**src/rtl/seg7_scan_reader.sv**
```systemverilog
// seg7_scan_reader: decodes a scanned common-anode 7-seg bus into per-digit BCD; SEG7_DP_EN adds decimal-point capture
module seg7_scan_reader #(
  parameter int NUM_DIGITS    = 4,
  parameter int STABLE_CYCLES = 4
) (
  input  logic                    iClk,
  input  logic                    iRst,
  input  logic [6:0]              iSeg,
  input  logic [NUM_DIGITS-1:0]   iAn,
  input  logic                    iClr,
`ifdef SEG7_DP_EN
  input  logic                    iDp,
  output logic [NUM_DIGITS-1:0]   oDp,
`endif
  output logic [4*NUM_DIGITS-1:0] oDigits,
  output logic [NUM_DIGITS-1:0]   oValid,
  output logic                    oUpdate,
  output logic                    oBad,
  output logic                    oFrame
);
  typedef enum logic [1:0] {IDLE, SETTLE, HOLD} state_t;
  localparam logic [7:0] STABLE = 8'(STABLE_CYCLES);
`ifdef SEG7_DP_EN
  localparam int PW = NUM_DIGITS + 8;
  logic [PW-1:0] pair;
  logic [NUM_DIGITS-1:0] dp_q, dp_d;
  assign pair = {iDp, iAn, iSeg};
  assign oDp  = dp_q;
`else
  localparam int PW = NUM_DIGITS + 7;
  logic [PW-1:0] pair;
  assign pair = {iAn, iSeg};
`endif
  state_t state_q, state_d;
  logic [7:0] count_q, count_d, count_inc;
  logic [PW-1:0] prev_q;
  logic [NUM_DIGITS-1:0] an_n, seen_q, seen_d, seen_n, valid_q, valid_d;
  logic [4*NUM_DIGITS-1:0] digits_q, digits_d;
  logic single, match, cap, good, frame, upd_q, bad_q, frame_q;
  logic [4:0] dec;
  function automatic logic [4:0] decode(input logic [6:0] s);
    case (s)
      7'b1000000: decode = 5'd0;
      7'b1111001: decode = 5'd1;
      7'b0100100: decode = 5'd2;
      7'b0110000: decode = 5'd3;
      7'b0011001: decode = 5'd4;
      7'b0010010: decode = 5'd5;
      7'b0000010: decode = 5'd6;
      7'b1111000: decode = 5'd7;
      7'b0000000: decode = 5'd8;
      7'b0010000: decode = 5'd9;
      default:    decode = 5'h10;
    endcase
  endfunction
  assign an_n      = ~iAn;
  assign single    = (|an_n) && ~|(an_n & (an_n - 1'b1));
  assign match     = pair == prev_q;
  assign count_inc = count_q + 8'd1;
  assign dec       = decode(iSeg);
  always_comb begin
    state_d = state_q;
    count_d = count_q;
    cap     = 1'b0;
    case (state_q)
      IDLE: if (single) begin
        state_d = SETTLE;
        count_d = 8'd1;
      end
      SETTLE: if (!single) begin
        state_d = IDLE;
        count_d = '0;
      end else if (!match) begin
        count_d = 8'd1;
      end else begin
        count_d = count_inc;
        cap     = count_inc == STABLE;
        state_d = cap ? HOLD : SETTLE;
      end
      HOLD: if (!single) begin
        state_d = IDLE;
        count_d = '0;
      end else if (!match) begin
        state_d = SETTLE;
        count_d = 8'd1;
      end
      default: begin
        state_d = IDLE;
        count_d = '0;
      end
    endcase
  end
  // an_n is one-hot whenever cap is set, so it doubles as the digit write mask
  always_comb begin
    good    = cap && !dec[4];
    seen_n  = (iClr ? '0 : seen_q) | (good ? an_n : '0);
    frame   = good && &seen_n;
    seen_d  = frame ? '0 : seen_n;
    valid_d = (iClr ? '0 : valid_q) | (good ? an_n : '0);
    digits_d = digits_q;
    for (int i = 0; i < NUM_DIGITS; i++)
      if (good && an_n[i]) digits_d[4*i +: 4] = dec[3:0];
`ifdef SEG7_DP_EN
    dp_d = good ? ((dp_q & iAn) | (iDp ? '0 : an_n)) : dp_q;
`endif
  end
  always_ff @(posedge iClk) begin
    if (iRst) begin
      state_q  <= IDLE;
      count_q  <= '0;
      prev_q   <= '1;
      seen_q   <= '0;
      valid_q  <= '0;
      digits_q <= '0;
      upd_q    <= 1'b0;
      bad_q    <= 1'b0;
      frame_q  <= 1'b0;
`ifdef SEG7_DP_EN
      dp_q     <= '0;
`endif
    end else begin
      state_q  <= state_d;
      count_q  <= count_d;
      prev_q   <= pair;
      seen_q   <= seen_d;
      valid_q  <= valid_d;
      digits_q <= digits_d;
      upd_q    <= good;
      bad_q    <= cap && dec[4];
      frame_q  <= frame;
`ifdef SEG7_DP_EN
      dp_q     <= dp_d;
`endif
    end
  end
  assign oDigits = digits_q;
  assign oValid  = valid_q;
  assign oUpdate = upd_q;
  assign oBad    = bad_q;
  assign oFrame  = frame_q;
endmodule

```
**config.mk**
```make
export PLATFORM = asap7
export DESIGN_NAME = seg7_scan_reader
export DESIGN_NICKNAME = d
export VERILOG_FILES = /design/src/rtl/seg7_scan_reader.sv
export SDC_FILE = /design/constraint.sdc
export NUM_CORES = 1
export LEC_CHECK = 0
export ABC_AREA = 1
export ABC_CLOCK_PERIOD_IN_PS = 220
export BUFFER_PORTS_ARGS = -buffer_cell BUFx2_ASAP7_75t_R
export CORE_MARGIN = 2
export CORE_UTILIZATION = 50
export CORNER = BC
export CTS_CLUSTER_DIAMETER = 20
export DETAILED_ROUTE_END_ITERATION = 7
export PLACE_DENSITY_LB_ADDON = 0.05
export SYNTH_ARGS = -nofsm -noshare
export SYNTH_HDL_FRONTEND = slang
export SYNTH_SLANG_ARGS = --single-unit
export TNS_END_PERCENT = 10
```
**constraint.sdc**
```tcl
# times in ps, capacitances in fF
create_clock -name iClk -period 220 [get_ports iClk]
set_input_delay 22 -clock iClk [delete_from_list [all_inputs] [get_ports iClk]]
set_output_delay 22 -clock iClk [all_outputs]
set_load 0.5 [all_outputs]
```
==> results of run 1 <==
==> per-stage QoR <==
| step | setup TNS, ps | cell area, um^2 | utilization (%) | std cells |
|---|---|---|---|---|
| after floorplan | -314 | 40.2 | - | 326 |
| after global placement | -98.7 | 47.9 | 62.3 | 460 |
| after detailed placement | -204 | 47.9 | 62.3 | 460 |
| after CTS | -143 | 49.3 | 64.1 | 477 |
| after global routing | -401 | 49.4 | 64.2 | 478 |
| final | -177 | 49.4 | 64.2 | 478 |
==> cell type report <==
class                      count  share of cell area (%)
inverter                      60                    5.46
clock inverter                 2                   0.472
timing repair buffer          90                    15.4
clock buffer                   6                   0.973
tap                           64                    3.77
sequential                    48                    28.3
multi-input combinational    208                    45.6
==> logic make-up (layout without fill, tap and decap cells) <==
group                  count (synthesis)  count (layout)  synth area share (%)
AND/OR/NAND/NOR                      144             144                  36.2
flip-flops                            48              48                  34.8
AO/OA/AOI/OAI                         47              47                  13.1
XOR/XNOR                              17              17                  6.78
buffers and inverters                 70             158                  9.07
==> report_power, final <==
part / internal [W] / switching, W
clock network: 0.0000518 / 0.000121
logic: 0.0000446 / 0.0000521
registers: 0.000331 / 0.00000313
==> synthesized netlist by cell type <==
| master | number |
|---|---|
| BUFx4f | 1 |
| OAI21x1 | 8 |
| INVx1 | 58 |
| NAND3x1 | 6 |
| XOR2x2 | 7 |
| OR2x2 | 4 |
| OR4x1 | 3 |
| AOI211x1 | 1 |
| NOR3x2 | 1 |
| AND2x2 | 4 |
| AND4x1 | 2 |
| NAND2x1 | 43 |
| BUFx6f | 1 |
| AND3x2 | 1 |
| AO32x1 | 1 |
| OA21x2 | 19 |
| OA211x2 | 16 |
| NOR3x1 | 7 |
| BUFx3 | 2 |
| NOR2x2 | 4 |
| INVx3 | 1 |
| INVx2 | 1 |
| NOR2x1 | 40 |
| AOI21x1 | 2 |
| OR3x1 | 2 |
| BUFx8 | 1 |
| OR2x4 | 1 |
| BUFx2 | 5 |
| AND4x2 | 2 |
| AND3x1 | 17 |
| DFFHQNx1 | 48 |
| NAND2x2 | 7 |
| XNOR2x2 | 10 |
==> flip-flops by register name, indices dropped and copies added (netlist names) <==
signal	count
oFrame	1
seen_q	4
oUpdate	1
count_q	8
oDigits	16
state_q	2
prev_q	11
oValid	4
oBad	1
==> per-layer routing <==
| layer | GRT usage, % | vias to the layer above | wire length [um] |
|---|---|---|---|
| M1 | - | 1194 | - |
| M2 | 11.7 | 1448 | 294 |
| M3 | 11.5 | 101 | 366 |
| M4 | 1.90 | 26 | 47 |
| M5 | 1.19 | 0 | 16 |
| M6 | 0 | 0 | 0 |
| M7 | 0 | - | 0 |
==> how the worst min path moves through the flow <==
| stage | start | endpoint | slack [ps] |
|---|---|---|---|
| 2_1_floorplan | iSeg[3] | prev_q[3] | 25 |
| 3_3_place_gp | iRst | oUpdate | 44 |
| 3_5_place_dp | iRst | oUpdate | 44 |
| 4_1_cts | iSeg[3] | prev_q[3] | 4 |
| 5_1_grt | iClr | oValid[1] | 5 |
| 6_report | iSeg[3] | prev_q[3] | 5 |
==> critical path: cells and delay by family (launching register included) <==
kind / cells / cell delay, ps
simple gates: 10 / 138
flops: 1 / 49
compound gates: 2 / 35
==> repair_timing <==
item,in CTS,in global routing
pin swaps,2,7
hold endpoints to repair,8,0
gates resized for setup,1,1
setup buffers,2,1
endpoints found under the setup margin,21,25
hold buffers,7,0
==> metrics.md, run 1 <==
| Metric | Value |
|---|---|
| 1st-iter DRT viols | 76 |
| First-pass DRT Iterations | 3 |
| CTS tree | done |
| Pleak | between 30 and 40 nW |
| Most frequent cells in the layout | INVx1 (56), BUFx2 (48), DFFHQNx1 (47) |
| Setup ws final | -15.4 ps |
| Rows | 32 |
| Warnings from Yosys | 1 |
| Worst path max stage delay | 49 ps |
| Final WL | about 720 um |
| PD cells | 12200 nW/um^2 |
| Final hold viol count | 0 |
| Die Width | between 10 and 15 um |
| Worst R2R Start | count_q[1] |
| Worst Path Arrival | about 270 ps |
| PortBufs | 36 |
| Vias in the first global route | 2740 |
| Worst Setup Path Type | flop to flop |
| Post-route ant nets | 0 |
| Clock Latency Late Sink | 43 ps |
| Fmax | between 4000 and 5000 MHz |
| Synth area leader | DFFHQNx1 |
| Yosys cell types | 33 |
| Final total power | just over 0.0006 W |
| Area growth, synth to finish | 23.0% |
| Critical Path Source | count_q[1] |
| Register Area | about 14 um^2 |
| Die area | about 170 um^2 |
| Final setup violation count | 22 |
| Max Fanout on Critical Path | 7 |
| CP cell instances | NOR2x2, NAND2x2, OR2x2, NAND2x2, NAND2x2, NOR2x2, NAND2x2, NOR2x2, NAND2x2, OA21x2, OAI21x1, NOR2x1 |
| Post-synthesis sequential area ratio | 34.8% |
| Largest net degree at the start of global routing | 29 |
| Via count | 2769 |
| Synth area leaders | DFFHQNx1 (35%), NAND2x1 (9.4%), NOR2x1 (8.7%), INVx1 (6.3%), OA21x2 (4.8%) |
| Dpl hpwl | roughly 570 um |
| Hold crit path type | input port to flop |
| Reg-to-reg slack, setup | -15 ps |
| Max Cap Violations | 0 |
| Seq cells post-synth | 48 |
| VDD IR-drop max | roughly 4.3 mV |
| Ports | 37 |
| WL/cell | 1.51 um |
| Slew Limit Fails | 0 |
| CP Capture Point | seen_q[1] |
| Outcome | finished, violations left |
| Critical R2R Capture | seen_q[1] |
| Clk_skew | ~4.0 ps |
| Most frequent CP cell | NAND2x2 |
| DRC Markers | 0 |
| Min Tclk post-route | around 240 ps |
| Gpl congestion | around 0.56 |
| Fraction of layout cells with a size suffix above 1 | between 40% and 50% |
| CTS max path bufs | 2 |
| First-pass GRT wire length | between 1000 and 1500 um |
| Hold slack | between 5 and 6 ps |
| Total GRT Usage | between 5 and 6% |
| Die Y-Extent | about 13 um |
| Failing checks | setup timing |
| Path depth of the worst reg2reg path | 12 |
| Clk sinks | 48 |
| Vias per cell | 5.79 |
| Overflow after GRT | 0 |
| CTS root buf | BUFx2 |
| Synthesized instance count | 326 |
| CTS Buf Count | 5 |
| Syn Nets | between 300 and 400 |
| CORE AREA | between 70 and 80 um^2 |
| Relative slew slack | between 80% and 90% |
| Cell area after synthesis | ~40 um^2 |
| Worst Setup Start Kind | flop |
| Share of the synthesized area in the top cell type | a little over a third |
| Slew of the pin with the lowest slew margin | a little under 60 ps |
| Initial Utilization | between 50 and 60% |
| Clock-pin slew on the worst setup and hold paths | between 30 and 40 ps |
| Critical Path RT | roughly 250 ps |
| Pre-CTS worst setup slack | -12.1 ps |
| Worst setup EP type | flop |
| Multi-input combinational cell area | 22.6 um^2 |
| Final #Nets | around 430 |
| Hold Crit Depth | 4 |
| Leading cell type in the layout, fill and taps excluded | INVx1 |
| RSZ-0062 raised after global routing | true |
| Antenna fix cells | 0 |
| Final period utilization | 107% |
| Fill cells | approximately 480 |
| Slowest cell on crit path | DFFHQNx1 |
| H-Tree Depth | 2 |
| Syn avg cell area | about 0.12 um^2 |
No activity file was read; power rests on OpenSTA's default activity.
==> run 2, diff against run 1 <==
--- a/config.mk
+++ b/config.mk
@@ -7,12 +7,12 @@
 export LEC_CHECK = 0
 export ABC_AREA = 1
 export ABC_CLOCK_PERIOD_IN_PS = 220
-export BUFFER_PORTS_ARGS = -buffer_cell BUFx2_ASAP7_75t_R
 export CORE_MARGIN = 2
 export CORE_UTILIZATION = 50
 export CORNER = BC
-export CTS_CLUSTER_DIAMETER = 20
+export CTS_CLUSTER_DIAMETER = 10
 export DETAILED_ROUTE_END_ITERATION = 7
+export DONT_BUFFER_PORTS = 1
 export PLACE_DENSITY_LB_ADDON = 0.05
 export SYNTH_ARGS = -nofsm -noshare
 export SYNTH_HDL_FRONTEND = slang
==> metrics.md, run 2 (synthesis gave the netlist of run 1 again) <==
| Metric | Value |
|---|---|
| Outcome | finished, violations left |
| Failing checks | hold timing, setup timing |
| Antenna fix cells | 0 (unchanged) |
| RSZ-0062 raised after global routing | true |
| Hold crit path type | input port to flop |
| Fill cells | 457 (-4.2%) |
| Sw frac | 26.4% (-2.8 points) |
| First-pass GRT wire length | 1220 um (+1.2%) |
| Final setup violation count | 22 (unchanged) |
| Total GRT Usage | 5.55% (+0.12 points) |
| PD cells | 13000 nW/um^2 (+6.2%) |
| Vias in the first global route | 2550 (-6.9%) |
| CTS root buf | BUFx2 |
| Gpl congestion | 0.546 (-1.7%) |
| Min Tclk post-route | 235 ps (-0.783 ps) |
| PortBufs | 0 (-100%) |
| Placed inst area | 43.4 um^2 (-9.5%) |
| Post-route ant nets | 0 (unchanged) |
| Sum of negative setup slack | -191 ps (-14.8 ps) |
| CTS Buf Count | 5 (unchanged) |
| Relative slew slack | 77.2% (-4.6 points) |
| Final period utilization | 107% (-0.36 points) |
| Initial Utilization | 52.2% (unchanged) |
| Overflow after GRT | 0 (unchanged) |
| Vias per cell | 5.89 (+1.6%) |
| Clock-pin slew on the worst setup and hold paths | 33 ps (-2 ps) |
| Worst Setup Start Kind | flop |
| Comb pwr share | 13.6% (-2.4 points) |
| H-Tree Depth | 2 (unchanged) |
| Cell area after layout | 47.0 um^2 (-4.9%) |
| Slew Limit Fails | 0 (unchanged) |
| Die Width | 13.0 um (unchanged) |
| Setup ws final | -14.7 ps (+0.783 ps) |
| Fraction of layout cells with a size suffix above 1 | 38.7% (-4.5 points) |
| Sequential power share | 54.7% (-0.6 points) |
| Dpl hpwl | 538 um (-6.0%) |
| Critical Path RT | 252 ps (about the same) |
| Max Cap Violations | 0 (unchanged) |
| Pleak | 32.2 nW (-7.6%) |
| 1st-iter DRT viols | 46 (-39%) |
| First-pass DRT Iterations | 2 (-1) |
| CTS tree | done |
| Die area | 168 um^2 (unchanged) |
| Max Fanout on Critical Path | 7 (unchanged) |
| Clock share of power | 31.7% (+3.0 points) |
| Final Util | 61.1% (-3.2 points) |
| Most frequent cells in the layout | INVx1 (58), DFFHQNx1 (47), NAND2x1 (42) |
| Clk_skew | 5.00 ps (+1.03 ps) |
| Worst Path Arrival | 267 ps (about the same) |
| Final WL | 734 um (+1.4%) |
| Fmax | 4260 MHz (+0.33%) |
| DRC Markers | 0 (unchanged) |
| VDD IR-drop max | 3.51 mV (-18%) |
| Worst setup EP type | flop |
| Ports | 37 (unchanged) |
| Die Y-Extent | 13.0 um (unchanged) |
| Rows | 32 (unchanged) |
| Hold slack | -23.6 ps (-28.8 ps) |
| Non-filler cells, final | 449 (-6.1%) |
| Clock Latency Late Sink | 43 ps (about the same) |
| Clk sinks | 48 (unchanged) |
| Area growth, synth to finish | 16.9% |
| WL/cell | 1.63 um (+7.9%) |
| Internal Dissipation | 0.000449 W (+5.0%) |
| CORE AREA | 77.0 um^2 (unchanged) |
| # placed instances | 404 (-12%) |
| Pre-CTS worst setup slack | -13.2 ps (-1.05 ps) |
| Sw Pwr | 0.000161 W (-8.7%) |
| CTS max path bufs | 2 (unchanged) |
| Largest net degree at the start of global routing | 16 (-45%) |
| Largest register FFs | 16 (unchanged) |
| Final hold viol count | 1 (+1) |
| Via count | 2643 (-4.6%) |
| Slew of the pin with the lowest slew margin | 73.1 ps (+14.7 ps) |
| Leading cell type in the layout, fill and taps excluded | INVx1 |
| Worst Setup Path Type | flop to flop |
| Final #Nets | 398 (-6.8%) |
[run 2: cell count changes in the layout (fill, tap and decap cells not counted)]
cell and change:
NAND2x1 -1, BUFx12 +1, BUFx6f -3, INVx2 -2, BUFx3 -17, NAND2x2 +1, INVx6 -1, BUFx2 -9
INVx1 +2
[run 2: layout make-up]
class,instances,area (um^2),share of cell area (%)
flip-flops and latches,48,14.0,29.8
multi-input cells,208,22.6,48.1
inverters,60,2.67,5.68
clock inverters,1,0.117,0.248
clock buffers,7,0.714,1.52
repair buffers,61,5.02,10.7
well taps,64,1.87,3.97
[run 2: routing by layer]
layer  wire (um)  share of wire (%)  track usage (%)  up-vias
M1             -                  -                -     1136
M2           304                 41             12.4     1382
M3           349                 48             11.1      101
M4            60                8.2             2.24       24
M5            19                2.6             1.22        0
M6             0                  0                0        0
M7             0                  0                0        -
[run 2: worst paths after layout]
kind / start / cells after the start / to / slack, ps
setup reg to reg: count_q[1] / 11 / seen_q[3] / -15
hold / removal: iRst / 1 / oFrame / -24
hold reg to reg: oValid[0] / 2 / oValid[0] / 54
setup / recovery: count_q[1] / 11 / seen_q[3] / -15
[run 2: power groups by stage]
stage                     clock (W)  combinational [W]  sequential (W)
after floorplan                   0          0.0000710        0.000346
after global placement            0          0.0000698        0.000346
after detailed placement          0          0.0000699        0.000346
after CTS                  0.000195          0.0000819        0.000334
after global routing       0.000206          0.0000874        0.000334
final                      0.000193          0.0000832        0.000334
[run 2: stage by stage]
stage	power (W)	hold WS, ps
after detailed placement	0.000416	21.2
final	0.000610	-23.6
after global placement	0.000416	21.1
after floorplan	0.000417	24.6
after CTS	0.000610	-25.1
after global routing	0.000627	-26.2
[run 2: critical path: stages (launching register included)]
cell	delay (ps)
DFFHQNx1	49
NOR2x2	15
NAND2x2	18
OR2x2	23
NAND2x2	8
NAND2x2	9
NOR2x2	13
NAND3x1	24
OAI21x1	14
NAND3x1	17
OAI21x1	17
NOR2x1	12
[run 2: repair_timing]
action,in CTS,in global routing
setup buffers,3,0
hold buffers,30,4
gates resized for setup,0,1
endpoints found under the hold margin,20,6
pin swaps,10,5
endpoints found under the setup margin,22,33
==> run 3, diff against run 2 <==
--- a/config.mk
+++ b/config.mk
@@ -6,7 +6,7 @@
 export NUM_CORES = 1
 export LEC_CHECK = 0
 export ABC_AREA = 1
-export ABC_CLOCK_PERIOD_IN_PS = 220
+export ABC_CLOCK_PERIOD_IN_PS = 230
 export CORE_MARGIN = 2
 export CORE_UTILIZATION = 50
 export CORNER = BC
==> constraint.sdc (replaced) <==
# times in ps, capacitances in fF
create_clock -name iClk -period 230 [get_ports iClk]
set_input_delay 23 -clock iClk [delete_from_list [all_inputs] [get_ports iClk]]
set_output_delay 23 -clock iClk [all_outputs]
set_load 0.5 [all_outputs]
==> metrics.md, run 3 (synthesis gave the netlist of run 1 again) <==
| Metric | Value |
|---|---|
| Outcome | finished, violations left |
| Failing checks | hold timing, setup timing |
| Sw frac | 27.7% (+1.3 points) |
| Clock-pin slew on the worst setup and hold paths | 35 ps (about the same) |
| Largest net degree at the start of global routing | 16 (unchanged) |
| Critical Path Source | count_q[1] |
| DRC Markers | 0 (unchanged) |
| # placed instances | 401 (-0.74%) |
| Pre-CTS worst setup slack | -3.05 ps (+10.1 ps) |
| M3 routed WL | 358 um (+2.6%) |
| Sw Pwr | 0.000154 W (-4.8%) |
| Final period utilization | 101% (-6.1 points) |
| Hold slack | -24.1 ps (-0.444 ps) |
| Fmax | 4320 MHz (+1.4%) |
| WL/cell | 1.64 um (about the same) |
| Final hold viol count | 1 (unchanged) |
| HP Start | iRst |
| Worst setup EP type | flop |
| Non-filler cells, final | 451 (+0.45%) |
| Rows | 32 (unchanged) |
| CP cell instances | NOR2x2, NAND2x2, OR2x2, NAND2x2, NAND2x2, NOR2x2, NAND2x2, NOR2x2, NAND2x2, OA21x2, OAI21x1, NOR2x1 |
| PD cells | 11800 nW/um^2 (-8.8%) |
| VDD IR-drop max | 2.95 mV (-16%) |
| Worst Path Arrival | 265 ps (-2 ps) |
| Gpl congestion | 0.549 (+0.64%) |
| CTS Buf Count | 5 (unchanged) |
| Most frequent cells in the layout | INVx1 (58), DFFHQNx1 (47), BUFx2 (45) |
| Fraction of layout cells with a size suffix above 1 | 38.8% (+0.058 points) |
| Die area | 168 um^2 (unchanged) |
| Internal Dissipation | 0.000401 W (-11%) |
| Slowest cell on crit path | DFFHQNx1 |
| CTS root buf | BUFx2 |
| Worst Setup Start Kind | flop |
| CTS max path bufs | 2 (unchanged) |
| RSZ-0062 raised after global routing | true |
| Ports | 37 (unchanged) |
| PortBufs | 0 (unchanged) |
| Top Usage Layer GRT | M2 |
| CORE AREA | 77.0 um^2 (unchanged) |
| Worst Setup Path Type | flop to flop |
| Final setup violation count | 4 (-82%) |
| Register Area | 14.0 um^2 (unchanged) |
| Clk_skew | 4.13 ps (-0.874 ps) |
| Final Util | 60.9% (-0.19 points) |
| Largest register FFs | 16 (unchanged) |
| 1st-iter DRT viols | 40 (-13%) |
| H-Tree Depth | 2 (unchanged) |
| Final WL | 738 um (+0.54%) |
| M2 Usage GRT | 11.9% (-0.55 points) |
| Clock Latency Late Sink | 43 ps (about the same) |
| Worst R2R Start | count_q[1] |
| Min Tclk post-route | 231 ps (-3.27 ps) |
| Max Cap Violations | 0 (unchanged) |
| Multi-input combinational cell area | 22.6 um^2 (-0.26%) |
| Worst path max stage delay | 49 ps (about the same) |
| Sum of negative setup slack | -4.06 ps (+187 ps) |
| Clock share of power | 28.4% (-3.3 points) |
| Fill cells | 445 (-2.6%) |
| Dpl hpwl | 539 um (+0.22%) |
| Via count | 2700 (+2.2%) |
| Final #Nets | 400 (+0.50%) |
| Vias per cell | 5.99 (+1.7%) |
| Vias in the first global route | 2664 (+4.5%) |
| Critical Path RT | 263 ps (+11 ps) |
| Most frequent CP cell | NAND2x2 |
| M2 WL | 304 um (unchanged) |
| First-pass DRT Iterations | 3 (+1) |
| Die Width | 13.0 um (unchanged) |
| Setup ws final | -1.38 ps (+13.3 ps) |
| Initial Utilization | 52.2% (unchanged) |
| Relative slew slack | 76.5% (-0.67 points) |
| First-pass GRT wire length | 1200 um (-1.2%) |
| M4 Usage GRT | 2.00% (-0.24 points) |
| Hold crit path type | input port to flop |
| M4 wire len | 58 um (-3.3%) |
| Slew Limit Fails | 0 (unchanged) |
| Leading cell type in the layout, fill and taps excluded | INVx1 |
| Total GRT Usage | 5.48% (-0.070 points) |
| Overflow after GRT | 0 (unchanged) |
| Area growth, synth to finish | 16.6% |
| Post-route ant nets | 0 (unchanged) |
| Die Y-Extent | 13.0 um (unchanged) |
| CTS tree | done |
| Post-CTS sizing | 0 (unchanged) |
| Clk sinks | 48 (unchanged) |
| Slew of the pin with the lowest slew margin | 75.2 ps (+2.15 ps) |
| M3 Track Usage GR | 11.3% (+0.24 points) |
| Sequential power share | 57.6% (+2.9 points) |
| Antenna fix cells | 0 (unchanged) |
| Max Fanout on Critical Path | 7 (unchanged) |
| Pleak | 31.7 nW (-1.6%) |
| Comb pwr share | 14.0% (+0.4 points) |
==> run 3: cell type report <==
cell class | instances | area share [%]
clock buffers | 6 | 1.03
clock inverters | 2 | 0.373
inverters | 60 | 5.69
multi-input cells | 208 | 48.1
flip-flops and latches | 48 | 29.9
well taps | 64 | 3.98
repair buffers | 63 | 10.9
==> run 3: routing by layer <==
metal	vias to the layer above	share of wire, %
M3	99	49
M2	1434	41
M4	27	7.9
M6	0	0
M7	-	0
M1	1140	-
M5	0	2.2
==> run 3: critical path, delay by kind of cell, from the launching register on <==
family	cells	cell delay [ps]
and+or+nand+nor	10	136
DFF	1	49
AOI/OAI and AO/OA	2	34
==> run 3: what timing repair did <==
item / CTS / global route
pin swaps: 7 / 7
setup endpoints to repair: 6 / 21
cloned: 0 / 0
hold buffers: 38 / 2
endpoints found under the hold margin: 21 / 3
setup buffers: 1 / 1
==> run 3: metrics by stage <==
| step | area, um^2 | total power [W] |
|---|---|---|
| CTS | 46.6 | 0.000559 |
| detailed placement | 43.1 | 0.000397 |
| finish | 46.9 | 0.000555 |
| global placement | 43.1 | 0.000397 |
| floorplan | 40.2 | 0.000399 |
| global route | 46.9 | 0.000572 |
==> run 3: worst paths after layout <==
check                           cells after the start          to  slack [ps]
worst max-delay path                               12   seen_q[1]          -1
worst min-delay path                                1      oFrame         -24
worst max register to register                     12   seen_q[1]          -1
worst min register to register                      2  oDigits[4]          58
==> run 3: power by group through the flow <==
stage | registers [W] | logic (W) | clock network [W]
final | 0.000320 | 0.0000777 | 0.000157
after global routing | 0.000320 | 0.0000813 | 0.000171
after floorplan | 0.000331 | 0.0000679 | 0
after global placement | 0.000331 | 0.0000658 | 0
after detailed placement | 0.000331 | 0.0000660 | 0
after CTS | 0.000319 | 0.0000774 | 0.000162
